--- src/rtl/scan_mux_reg_if.sv ---
// Channel inputs, select controls and registered outputs of the scan multiplexer.
// The master side drives the channels and controls; the slave side is the mux itself.
interface scan_mux_reg_if #(
  parameter int unsigned N_CH   = 4,
  parameter int unsigned DATA_W = 1,
  parameter int unsigned SEL_W  = 2
);
  logic [N_CH*DATA_W-1:0] din;
  logic                   mode;
  logic [SEL_W-1:0]       sel_in;
  logic                   load;
  logic                   hold;
  logic [DATA_W-1:0]      dout;
  logic                   dout_vld;
  logic [SEL_W-1:0]       cur_sel;
  logic                   wrap;
  logic                   sel_err;

  modport master (
    output din, mode, sel_in, load, hold,
    input  dout, dout_vld, cur_sel, wrap, sel_err
  );

  modport slave (
    input  din, mode, sel_in, load, hold,
    output dout, dout_vld, cur_sel, wrap, sel_err
  );
endinterface

--- src/rtl/scan_mux_reg.sv ---
// N-channel registered multiplexer. The select is either loaded manually or advanced
// by a dwell counter in auto-scan mode.
module scan_mux_reg #(
  parameter int unsigned N_CH   = 4,
  parameter int unsigned DATA_W = 1,
  parameter int unsigned SEL_W  = 2,
  parameter int unsigned DWELL  = 4
) (
  input  logic          clk,
  input  logic          rst_n,
  scan_mux_reg_if.slave bus
);

  typedef enum logic [0:0] {StManual, StScan} state_e;

  localparam logic [SEL_W-1:0] LastSel   = SEL_W'(N_CH - 1);
  localparam logic [7:0]       LastDwell = 8'(DWELL - 1);

  state_e            state_q, state_d;
  logic [SEL_W-1:0]  sel_q, sel_d;
  logic [7:0]        dwell_q, dwell_d;
  logic [DATA_W-1:0] dout_q, mux_out;
  logic              vld_q, vld_d;
  logic              started_q;
  logic              wrap_q, wrap_d;
  logic              err_q, err_d;

  // Indices at or beyond N_CH never match, so they decode to zero.
  always_comb begin
    mux_out = '0;
    for (int unsigned k = 0; k < N_CH; k++) begin
      if (sel_q == SEL_W'(k)) mux_out = bus.din[k*DATA_W +: DATA_W];
    end
  end

  always_comb begin
    state_d = bus.mode ? StScan : StManual;
    sel_d   = sel_q;
    dwell_d = dwell_q;
    wrap_d  = 1'b0;
    err_d   = 1'b0;
    if (bus.mode) begin
      // The entry edge only restarts the dwell; the select is left where it was.
      if (state_q == StManual) begin
        dwell_d = '0;
      end else if (!bus.hold) begin
        if (dwell_q == LastDwell) begin
          dwell_d = '0;
          if (sel_q == LastSel) begin
            sel_d  = '0;
            wrap_d = 1'b1;
          end else begin
            sel_d = sel_q + SEL_W'(1);
          end
        end else begin
          dwell_d = dwell_q + 8'd1;
        end
      end
    end else begin
      dwell_d = '0;
      if (bus.load) begin
        if (32'(bus.sel_in) < N_CH) sel_d = bus.sel_in;
        else                        err_d = 1'b1;
      end
    end
    // dout lags the select by one edge, so it is stale for the cycle after a change.
    vld_d = started_q && (sel_d == sel_q);
  end

  always_ff @(posedge clk or negedge rst_n) begin
    if (!rst_n) begin
      state_q   <= StManual;
      sel_q     <= '0;
      dwell_q   <= '0;
      dout_q    <= '0;
      vld_q     <= 1'b0;
      started_q <= 1'b0;
      wrap_q    <= 1'b0;
      err_q     <= 1'b0;
    end else begin
      state_q   <= state_d;
      sel_q     <= sel_d;
      dwell_q   <= dwell_d;
      dout_q    <= mux_out;
      vld_q     <= vld_d;
      started_q <= 1'b1;
      wrap_q    <= wrap_d;
      err_q     <= err_d;
    end
  end

  assign bus.dout     = dout_q;
  assign bus.dout_vld = vld_q;
  assign bus.cur_sel  = sel_q;
  assign bus.wrap     = wrap_q;
  assign bus.sel_err  = err_q;

endmodule

--- src/flat_wrapper.sv ---
// flat-port wrapper written by rule: the top's interface ports become plain ports
module scan_mux_reg_flat 
#(
  parameter int unsigned N_CH   = 4,
  parameter int unsigned DATA_W = 1,
  parameter int unsigned SEL_W  = 2,
  parameter int unsigned DWELL  = 4
)
  (clk, rst_n, bus_din, bus_mode, bus_sel_in, bus_load, bus_hold, bus_dout, bus_dout_vld, bus_cur_sel, bus_wrap, bus_sel_err);
  scan_mux_reg_if #(.N_CH(N_CH), .DATA_W(DATA_W), .SEL_W(SEL_W)) bus_i ();
  input  logic clk;
  input  logic rst_n;
  input wire logic [$bits(bus_i.din)-1:0] bus_din;
  input wire logic [$bits(bus_i.mode)-1:0] bus_mode;
  input wire logic [$bits(bus_i.sel_in)-1:0] bus_sel_in;
  input wire logic [$bits(bus_i.load)-1:0] bus_load;
  input wire logic [$bits(bus_i.hold)-1:0] bus_hold;
  output wire logic [$bits(bus_i.dout)-1:0] bus_dout;
  output wire logic [$bits(bus_i.dout_vld)-1:0] bus_dout_vld;
  output wire logic [$bits(bus_i.cur_sel)-1:0] bus_cur_sel;
  output wire logic [$bits(bus_i.wrap)-1:0] bus_wrap;
  output wire logic [$bits(bus_i.sel_err)-1:0] bus_sel_err;
  assign bus_i.din = bus_din;
  assign bus_i.mode = bus_mode;
  assign bus_i.sel_in = bus_sel_in;
  assign bus_i.load = bus_load;
  assign bus_i.hold = bus_hold;
  assign bus_dout = bus_i.dout;
  assign bus_dout_vld = bus_i.dout_vld;
  assign bus_cur_sel = bus_i.cur_sel;
  assign bus_wrap = bus_i.wrap;
  assign bus_sel_err = bus_i.sel_err;
  scan_mux_reg #(.N_CH(N_CH), .DATA_W(DATA_W), .SEL_W(SEL_W), .DWELL(DWELL)) u_core (.clk(clk), .rst_n(rst_n), .bus(bus_i));
endmodule
--- config.mk ---
export PLATFORM = ihp-sg13g2
export DESIGN_NAME = scan_mux_reg_flat
export DESIGN_NICKNAME = d
export VERILOG_FILES = /design/src/rtl/scan_mux_reg_if.sv /design/src/rtl/scan_mux_reg.sv /design/src/flat_wrapper.sv
export SDC_FILE = /design/constraint.sdc
export NUM_CORES = 1
export LEC_CHECK = 0
export ABC_AREA = 1
export BUFFER_PORTS_ARGS = -buffer_cell sg13g2_buf_2
export CORE_AREA = 25 25 88 91
export DETAILED_ROUTE_END_ITERATION = 16
export DIE_AREA = 0 0 113 116
export PLACE_DENSITY = 0.67
export SYNTH_ARGS = -nofsm -noshare
export SYNTH_HDL_FRONTEND = slang
export SYNTH_SLANG_ARGS = --single-unit
--- constraint.sdc ---
create_clock -name clk -period 1.19 [get_ports clk]
set_input_delay 0.0595 -clock clk [delete_from_list [all_inputs] [get_ports clk]]
set_output_delay 0.0595 -clock clk [all_outputs]
set_load 0.05 [all_outputs]
==> impl_metrics.tcl, run 1 <==
set metrics [dict create \
    synth_cell_type_count 20 \
    io_buffers 15 \
    stdcell_area_um2 1630 \
    slowest_stage "dfrbpq_1" \
    grt_pass1_vias 674 \
    pre_cts_slack_ns 0.221 \
    yosysWarnings 1 \
    maxSlewHeadroom_pct 91.8 \
    crit_path_max_fanout 3 \
    dpl.hpwl_mm 2.06 \
    slew_violations 0 \
    worst_slew_pin_slew_ns 0.204 \
    power_leakage_uw 0.153 \
    arrival_ns 1.05 \
    setup_viol 0 \
    die_area_um2 13100 \
    cts_sinks 15 \
    area_delta_synth_final_pct 13.5 \
    clk_latency_ns 0.18 \
    netlist.area_leader.share_pct 51.0 \
    fin_tns_setup_ns 0 \
    grt_usage_pct 2.81 \
    placed_cell_area_um2 1580 \
    num_antenna_cells 0 \
    io_pins 17 \
    drv_fanout 0 \
    fp.dieW_um 113 \
    max_cap_viol_count 0 \
    nWellTaps 0 \
    crit_type "reg2reg" \
    worst_setup_path_start_kind "register" \
    cts.path.max_buffers 2 \
    grt_antenna_before_repair 0 \
    rsz0062_at_grt "false" \
    dr_wl_metal3_um 897 \
    synth_ff_type "dfrbpq_1" \
    crit_required_ns 1.25 \
    drt-total-wl_mm 2.47 \
    start_util_pct 35.9 \
    cpPeakStageDelay_ns 0.22 \
    grt_max_degree 8 \
    h-tree-depth 2 \
    drc_errors 0 \
    tritoncts "built" \
    crit_path_end_kind "register" \
    gp_congestion 0.468 \
    path_clk_slew_ns 0.05 \
    skew_ns 0.00773 \
    syn_area_um2 1440 \
    die_h_um 116 \
    yosys.area.top_type "dfrbpq_1" \
    syn_area_per_cell_um2 14.3 \
    r2r_slack_ns 0.20 \
    metal2Wirelength_mm 1.50 \
    drtAntennaViolNets 0 \
    final.min_clock_period_ns 0.994 \
    wl_per_cell_um 20.1 \
    hp-start "bus_mode" \
    syn_inst 101 \
    timing.hold.ws_ns 0.0185 \
    fin_nets 135 \
    period_share_pct 83.6 \
    holdPathStages 1 \
    power.density_nw_per_um2 675 \
    fillCellCount 265 \
    crit_top_cell "nand2_1" \
    fmax_ghz 1.01 \
    vias 658 \
    cts_setup_buffers 0 \
    vias_per_cell 5.35 \
    cts_hold_buf 0 \
    core-area_um2 4010 \
    hold_viol 0 \
    grt_pass1_wl_mm 3.91 \
    synth.net_count 112 \
    rows 17 \
    setup_slack_ns 0.196 \
    synth.area.top_cells "dfrbpq_1, nand2_1, inv_1" \
    hold_end "u_core.state_q" \
    synth-seq-cells 15 \
    regToRegEndpoint "u_core.bus.dout_vld" \
    hold_path.class "in2reg" \
    cts_buffers 5 \
    drive_above_1_share_pct 27.6 \
    peakVddDrop_v 0.0113 \
    synth_common_cells "inv_1, dfrbpq_1, nand2_1, nor2_1, nand2_2" \
    post_cts_resized 0 \
    crit-reg2reg-launch "u_core.dwell_q[1]" \
    dr_wl_metal4_um 76 \
    drt_pass1_iterations 4 \
    overflow 0 \
    yosysMostFrequentCell "inv_1" \
    synth_seq_area_share_pct 51.0 \
    path_cells "nand2_2 > inv_2 > nand2_2 > nor2_2 > nand2_1 > nand2_1 > nand3_1 > nand3_1 > nand2_1 > nor2_1" \
    r2r_cells 10 \
    clockRootBuffer "buf_2" \
    status "finished clean" \
    drtIter0Drc 46 \
]
-- worst max-delay path, delay by kind of cell (launching register included) --
kind	cells	cell delay (ns)
simple gates	9	0.62
buf+inv	1	0.04
flops	1	0.22
-- cell usage in the layout, fill, tap and decap left out, drive strengths merged --
cell    Yosys  layout
tiehi       1       1
xnor2       1       1
dfrbpq     15      15
nor2b       2       2
a221oi      1       1
a22oi       2       2
a21oi       6       6
tielo       1       1
nor3        5       5
nand2      21      21
nor2       16      16
buf         1      22
inv        19      20
o21ai       6       6
nand3       4       4
-- report_power, final --
| part | internal (uW) | switching [uW] |
|---|---|---|
| clock network | 85.6 | 115 |
| logic | 49.0 | 104 |
| registers | 729 | 21.2 |
| total | 864 | 239 |
-- registers in the layout, summed over array words and instances (netlist names) --
name                 count
u_core.dwell_q           8
u_core.bus.cur_sel       2
u_core.bus.dout          1
u_core.bus.dout_vld      1
u_core.bus.wrap          1
u_core.started_q         1
u_core.state_q           1
-- final cells by class --
class                   instances  area (um^2)  share of cell area (%)
repair buffers                 17          151                    9.21
flip-flops and latches         15          735                    45.0
tie cells                       2         14.5                   0.888
clock buffers                   5         45.4                    2.77
multi-input cells              64          579                    35.4
inverters                      19          105                    6.44
clock inverters                 1         5.44                   0.333
-- routing by layer --
layer   vias up  global-route usage (%)  share of wire, %
Metal5        -                       0                 0
Metal4        0                   0.105               3.1
Metal3       17                    3.78                36
Metal2      273                    7.77                61
Metal1      368                       -                 -
-- logic make-up after synthesis --
logic type	synth area share, %
AND/OR/NAND/NOR	29.1
buffers and inverters	7.81
AO/OA/AOI/OAI	10.1
flip-flops	51.0
other	1.01
XOR/XNOR	1.01
-- metrics by stage --
stage,std cells,total power [uW],util (%)
final,123,1100,40.8
after global routing,123,1150,40.8
after CTS,123,1110,40.8
after detailed placement,117,914,39.5
after global placement,117,905,39.5
after floorplan,101,856,-
-- worst max path at each step --
stage	from	endpoint	slack, ns	cells after the start
after global routing	u_core.dwell_q[2]	u_core.bus.dout_vld	0.09	9
after CTS	u_core.dwell_q[1]	u_core.bus.dout_vld	0.20	10
after detailed placement	u_core.dwell_q[6]	u_core.bus.dout_vld	0.22	9
after global placement	u_core.dwell_q[2]	u_core.bus.dout_vld	0.25	9
final	u_core.dwell_q[1]	u_core.bus.dout_vld	0.20	10
after floorplan	u_core.bus.cur_sel[0]	u_core.bus.dout_vld	0.21	7
(Power assumes the default switching activity.)
==> run 2, diff against run 1 <==
Settings changed: PLACE_DENSITY 0.67 to 0.69.
Clock period 1.19 ns to 0.9 ns, I/O delays scaled along.
==> run 2 against run 1 <==
  * The run now ends with negative setup slack unresolved
  * Register-to-register slack worse by 0.29 ns
  * Final cell count increased by 18%
  * Via count increased by 18%
  * Utilization increased by 5.6 points
  * Global-route usage grew 0.56 points
  * Worst setup slack got worse by 0.29 ns
  * Clock-buffer cell count up 2
  * Largest power group unchanged
  * Flip-flop and latch count stayed put
  * Combinational power rose by 58%
  * Critical path depth is 1 lower
==> impl_metrics.tcl, run 2 (same netlist as run 1, synthesis figures left out) <==
set metrics [dict create \
    vias_per_cell 5.36 \
    placed_cell_area_um2 1670 \
    hold_path.class "in2async" \
    mostFrequentLayoutCells "buf_1, buf_2, inv_1" \
    grt_usage_pct 3.37 \
    crit_path_end_kind "register" \
    p_int_uw 1190 \
    crit-reg2reg-launch "u_core.dwell_q[0]" \
    drc_errors 0 \
    pre_cts_slack_ns -0.0338 \
    tritoncts "built" \
    regToRegEndpoint "u_core.bus.dout_vld" \
    hold_viol 0 \
    num_antenna_cells 0 \
    overflow 0 \
    cts_sinks 15 \
    crit_required_ns 0.96 \
    period_share_pct 111 \
    switching_share_pct 22.9 \
    power_leakage_uw 0.143 \
    grt_pass1_vias 783 \
    die_h_um 116 \
    arrival_ns 1.06 \
    setup_viol 3 \
    core-area_um2 4010 \
    status "finished with violations" \
    setup_slack_ns -0.0958 \
    gp_congestion 0.522 \
    path_cells "nand2_2 > inv_2 > nand2_2 > nor3_2 > a21oi_1 > nand2_1 > nand2_2 > xnor2_1 > nor2_1" \
    largest-register "u_core.dwell_q" \
    power_frac_clock_pct 20.0 \
    placed_cells 129 \
    io_pins 17 \
    skew_ns 0.00722 \
    cp.buffers_inverters 1 \
    worst_slew_pin_slew_ns 0.198 \
    fin_tns_setup_ns -0.134 \
    peakVddDrop_v 0.00347 \
    clockRootBuffer "buf_2" \
    p_seq_share_pct 64.4 \
    fp.dieW_um 113 \
    cpPeakStageDelay_ns 0.20 \
    nWellTaps 0 \
    grt_antenna_before_repair 0 \
    drt_pass1_iterations 4 \
    pwr-share-comb_pct 15.6 \
    rsz0062_at_grt "true" \
    drtIter0Drc 49 \
    area_delta_synth_final_pct 29.1 \
    worst_setup_path_start_kind "register" \
    grt_pass1_wl_mm 4.68 \
    dpl.hpwl_mm 2.18 \
    slowest_stage "dfrbpq_2" \
    crit_type "reg2reg" \
    clk_latency_ns 0.19 \
    fin_cells 145 \
    maxSlewHeadroom_pct 92.1 \
    grt_max_degree 8 \
    drv_fanout 0 \
    power.density_nw_per_um2 828 \
    crit_path_max_fanout 2 \
    switchingPower_uw 352 \
    start_util_pct 35.9 \
    io_buffers 15 \
    r2r_slack_ns -0.1 \
    drive_above_1_share_pct 36.6 \
    rows 17 \
    final_common_cell "buf_1" \
    final.min_clock_period_ns 0.996 \
    stdcell_area_um2 1860 \
    r2r_cells 9 \
    die_area_um2 13100 \
    fmax_ghz 1.00 \
    drt-total-wl_mm 2.94 \
    drtAntennaViolNets 0 \
    cts_buffers 5 \
    slew_violations 0 \
    path_clk_slew_ns 0.06 \
    crit_top_cell "nand2_2" \
    vias 777 \
    cts_hold_buf 0 \
    fin_nets 155 \
    wl_per_cell_um 20.2 \
    cp_top_family "simple AND/OR/NAND/NOR gates" \
    violations "negative setup slack" \
    largest_reg_flops 8 \
    cts.path.max_buffers 2 \
    max_cap_viol_count 0 \
    h-tree-depth 2 \
    timing.hold.ws_ns 0.0523 \
]
-- run 2: final cells by class --
type | instances | area (um^2)
inverter | 19 | 109
timing repair buffer | 37 | 298
sequential | 15 | 742
clock inverter | 1 | 5.44
tie | 2 | 14.5
clock buffer | 7 | 59.9
multi-input combinational | 64 | 631
fill | 243 | 2150
-- run 2: how the worst max path moves through the flow --
stage | depth (start not counted) | to | slack [ns] | from
3_3_place_gp | 9 | u_core.bus.dout_vld | -0.01 | u_core.dwell_q[2]
5_1_grt | 9 | u_core.dwell_q[7] | -0.16 | u_core.dwell_q[0]
4_1_cts | 9 | u_core.bus.dout_vld | -0.04 | u_core.dwell_q[4]
3_5_place_dp | 10 | u_core.bus.dout_vld | -0.03 | u_core.dwell_q[1]
6_report | 9 | u_core.bus.dout_vld | -0.1 | u_core.dwell_q[0]
2_1_floorplan | 5 | u_core.bus.dout_vld | 0.005 | u_core.bus.cur_sel[1]
-- run 2: stage by stage --
step | util, % | total power [uW]
2_1_floorplan | - | 1130
3_3_place_gp | 41.7 | 1210
3_5_place_dp | 41.7 | 1220
4_1_cts | 45.3 | 1530
5_1_grt | 46.4 | 1610
6_report | 46.4 | 1540
-- run 2: power by group through the flow --
stage,clock network (uW),logic [uW],registers (uW)
global placement,0,212,997
global route,352,265,994
CTS,316,225,986
floorplan,0,92.5,1040
detailed placement,0,220,998
finish,308,241,992
-- run 2: timing repair --
| item | CTS | global route |
|---|---|---|
| resized for setup | 3 | 15 |
| setup buffers | 10 | 2 |
| pin swaps | 4 | 8 |
| hold endpoints to repair | 0 | 0 |
| endpoints found under the setup margin | 4 | 8 |
-- run 2: per-layer routing --
layer	vias to the layer above	routed length [um]	GRT usage [%]
Metal5	-	0	0
Metal4	0	222	0.774
Metal3	32	1110	4.26
Metal2	335	1600	9.00
Metal1	410	-	-
==> run 3, diff against run 2 <==
Settings changed: BUFFER_PORTS_ARGS -buffer_cell sg13g2_buf_2 to -buffer_cell sg13g2_buf_4.
==> run 3 against run 2 <==
  * The flow still finishes with violations (negative setup slack)
  * Wire length shrank 7.0%
  * Sequential power is essentially flat
  * Utilization grew 0.32 points
  * Power shrank 3.0%
  * Via count shrank 4.9%
  * Critical path depth is the same
  * Largest cell class unchanged
  * Clock-buffer cell count shrank 2
  * Non-clock buffer count shrank 5
  * Final area grew 0.68%
==> impl_metrics.tcl, run 3 (same netlist as run 1, synthesis figures left out) <==
set metrics [dict create \
    status "finished with violations" \
    violations "negative setup slack" \
    period_share_pct 106 \
    num_antenna_cells 0 \
    worst_setup_path_start_kind "register" \
    slew_violations 0 \
    drive_above_1_share_pct 33.3 \
    grt_antenna_before_repair 0 \
    tritoncts "built" \
    nWellTaps 0 \
    timing.hold.ws_ns 0.0427 \
    crit_path_max_fanout 3 \
    largest_reg_flops 8 \
    fin_tns_setup_ns -0.141 \
    drc_errors 0 \
    maxSlewHeadroom_pct 91.5 \
    rows 17 \
    h-tree-depth 2 \
    rsz0062_at_grt "true" \
    fillCellCount 242 \
    grt_usage_pct 3.25 \
    p_int_uw 1180 \
    cts_buffers 5 \
    mostFrequentLayoutCells "inv_1, buf_1, buf_4" \
    fp.dieW_um 113 \
    skew_ns 0.0103 \
    grt_max_degree 8 \
    drv_fanout 0 \
    clockRootBuffer "buf_2" \
    setup_slack_ns -0.0560 \
    crit_path_end_kind "register" \
    io_pins 17 \
    setup_viol 4 \
    drt_pass1_iterations 4 \
    power_leakage_uw 0.144 \
    p_seq_share_pct 66.5 \
    drtAntennaViolNets 0 \
    final_common_cell "inv_1" \
    crit_required_ns 0.96 \
    pwr-share-comb_pct 16.4 \
    start_util_pct 35.9 \
    largest-register "u_core.dwell_q" \
    io_buffers 15 \
    max_cap_viol_count 0 \
    peakVddDrop_v 0.00434 \
    worst_slew_pin_slew_ns 0.213 \
    vias_per_cell 5.36 \
    clk_latency_ns 0.18 \
    power_frac_clock_pct 17.1 \
    die_h_um 116 \
    area_delta_synth_final_pct 30.0 \
    grt_pass1_vias 732 \
    fin_cells 138 \
    hold_viol 0 \
    pre_cts_slack_ns -0.0415 \
    drtIter0Drc 48 \
    drt-total-wl_mm 2.73 \
    die_area_um2 13100 \
    final.min_clock_period_ns 0.956 \
    placed_cells 128 \
    switchingPower_uw 313 \
    wl_per_cell_um 19.8 \
    core-area_um2 4010 \
    switching_share_pct 21.0 \
    fin_nets 150 \
    utilization_pct 46.7 \
    grt_pass1_wl_mm 4.49 \
    fmax_ghz 1.05 \
    crit_type "reg2reg" \
    hold_path.class "in2async" \
    vias 739 \
    arrival_ns 1.02 \
    cts.path.max_buffers 2 \
    overflow 0 \
    cts_sinks 15 \
    power.density_nw_per_um2 798 \
    path_clk_slew_ns 0.05 \
    multi_input_area_um2 608 \
    seqCellArea_um2 742 \
    gp_congestion 0.526 \
    dpl.hpwl_mm 2.20 \
]
[run 3: changes by cell type in the layout (fill, tap and decap cells not counted), sizes merged]
cell,before,now
buf,44,36
dlygate4sd3,0,1
[run 3: worst paths after layout]
check	startpoint	to	slack [ns]	depth (start not counted)
worst max-delay path	u_core.dwell_q[2]	u_core.bus.dout_vld	-0.06	9
worst min-delay path	rst_n	u_core.dwell_q[2]	0.04	1
worst max register to register	u_core.dwell_q[2]	u_core.bus.dout_vld	-0.06	9
worst min register to register	u_core.dwell_q[7]	u_core.dwell_q[7]	0.32	2
max in group asynchronous	rst_n	u_core.bus.cur_sel[1]	0.57	2
min in group clk	bus_din[3]	u_core.bus.dout	0.08	3
[run 3: area by class of cell]
cell class / instances / area share, %
flip-flops and latches: 15 / 39.6
multi-input cells: 64 / 32.5
repair buffers: 32 / 18.7
inverters: 19 / 5.72
clock buffers: 5 / 2.42
tie cells: 2 / 0.775
clock inverters: 1 / 0.291
[run 3: critical path: stages, from the launching register on]
cell	delay (ns)
dfrbpq_2	0.21
nor2_2	0.07
nand2_2	0.08
nor3_2	0.12
nand2_2	0.07
nand2_1	0.04
nand2_1	0.07
nand2_2	0.04
xnor2_1	0.09
nor2_1	0.05
[run 3: per-stage QoR]
| step | total power, uW | cell area [um^2] |
|---|---|---|
| 5_1_grt | 1570 | 1870 |
| 3_3_place_gp | 1230 | 1750 |
| 3_5_place_dp | 1240 | 1750 |
| 6_report | 1490 | 1870 |
| 2_1_floorplan | 1130 | 1440 |
| 4_1_cts | 1490 | 1860 |
[run 3: power by group through the flow]
stage          Combinational [uW]  Sequential, uW  Clock [uW]
2_1_floorplan                92.5            1040           0
5_1_grt                       267             999         303
4_1_cts                       240             990         261
6_report                      245             993         256
3_3_place_gp                  229            1000           0
3_5_place_dp                  234            1000           0
[run 3: per-layer routing]
layer	GRT usage (%)	part of all wire, %	wire, um	vias up
Metal5	0	0.11	3	-
Metal4	0	2.4	65	2
Metal3	4.48	38	1040	17
Metal2	8.97	60	1630	320
Metal1	-	-	-	400
[run 3: repair_timing]
| action | in CTS | in global routing |
|---|---|---|
| hold endpoints to repair | 1 | 0 |
| resized for setup | 5 | 6 |
| hold buffers | 1 | 0 |
| pin swaps | 2 | 2 |
| setup buffers | 3 | 2 |
| setup endpoints to repair | 3 | 7 |
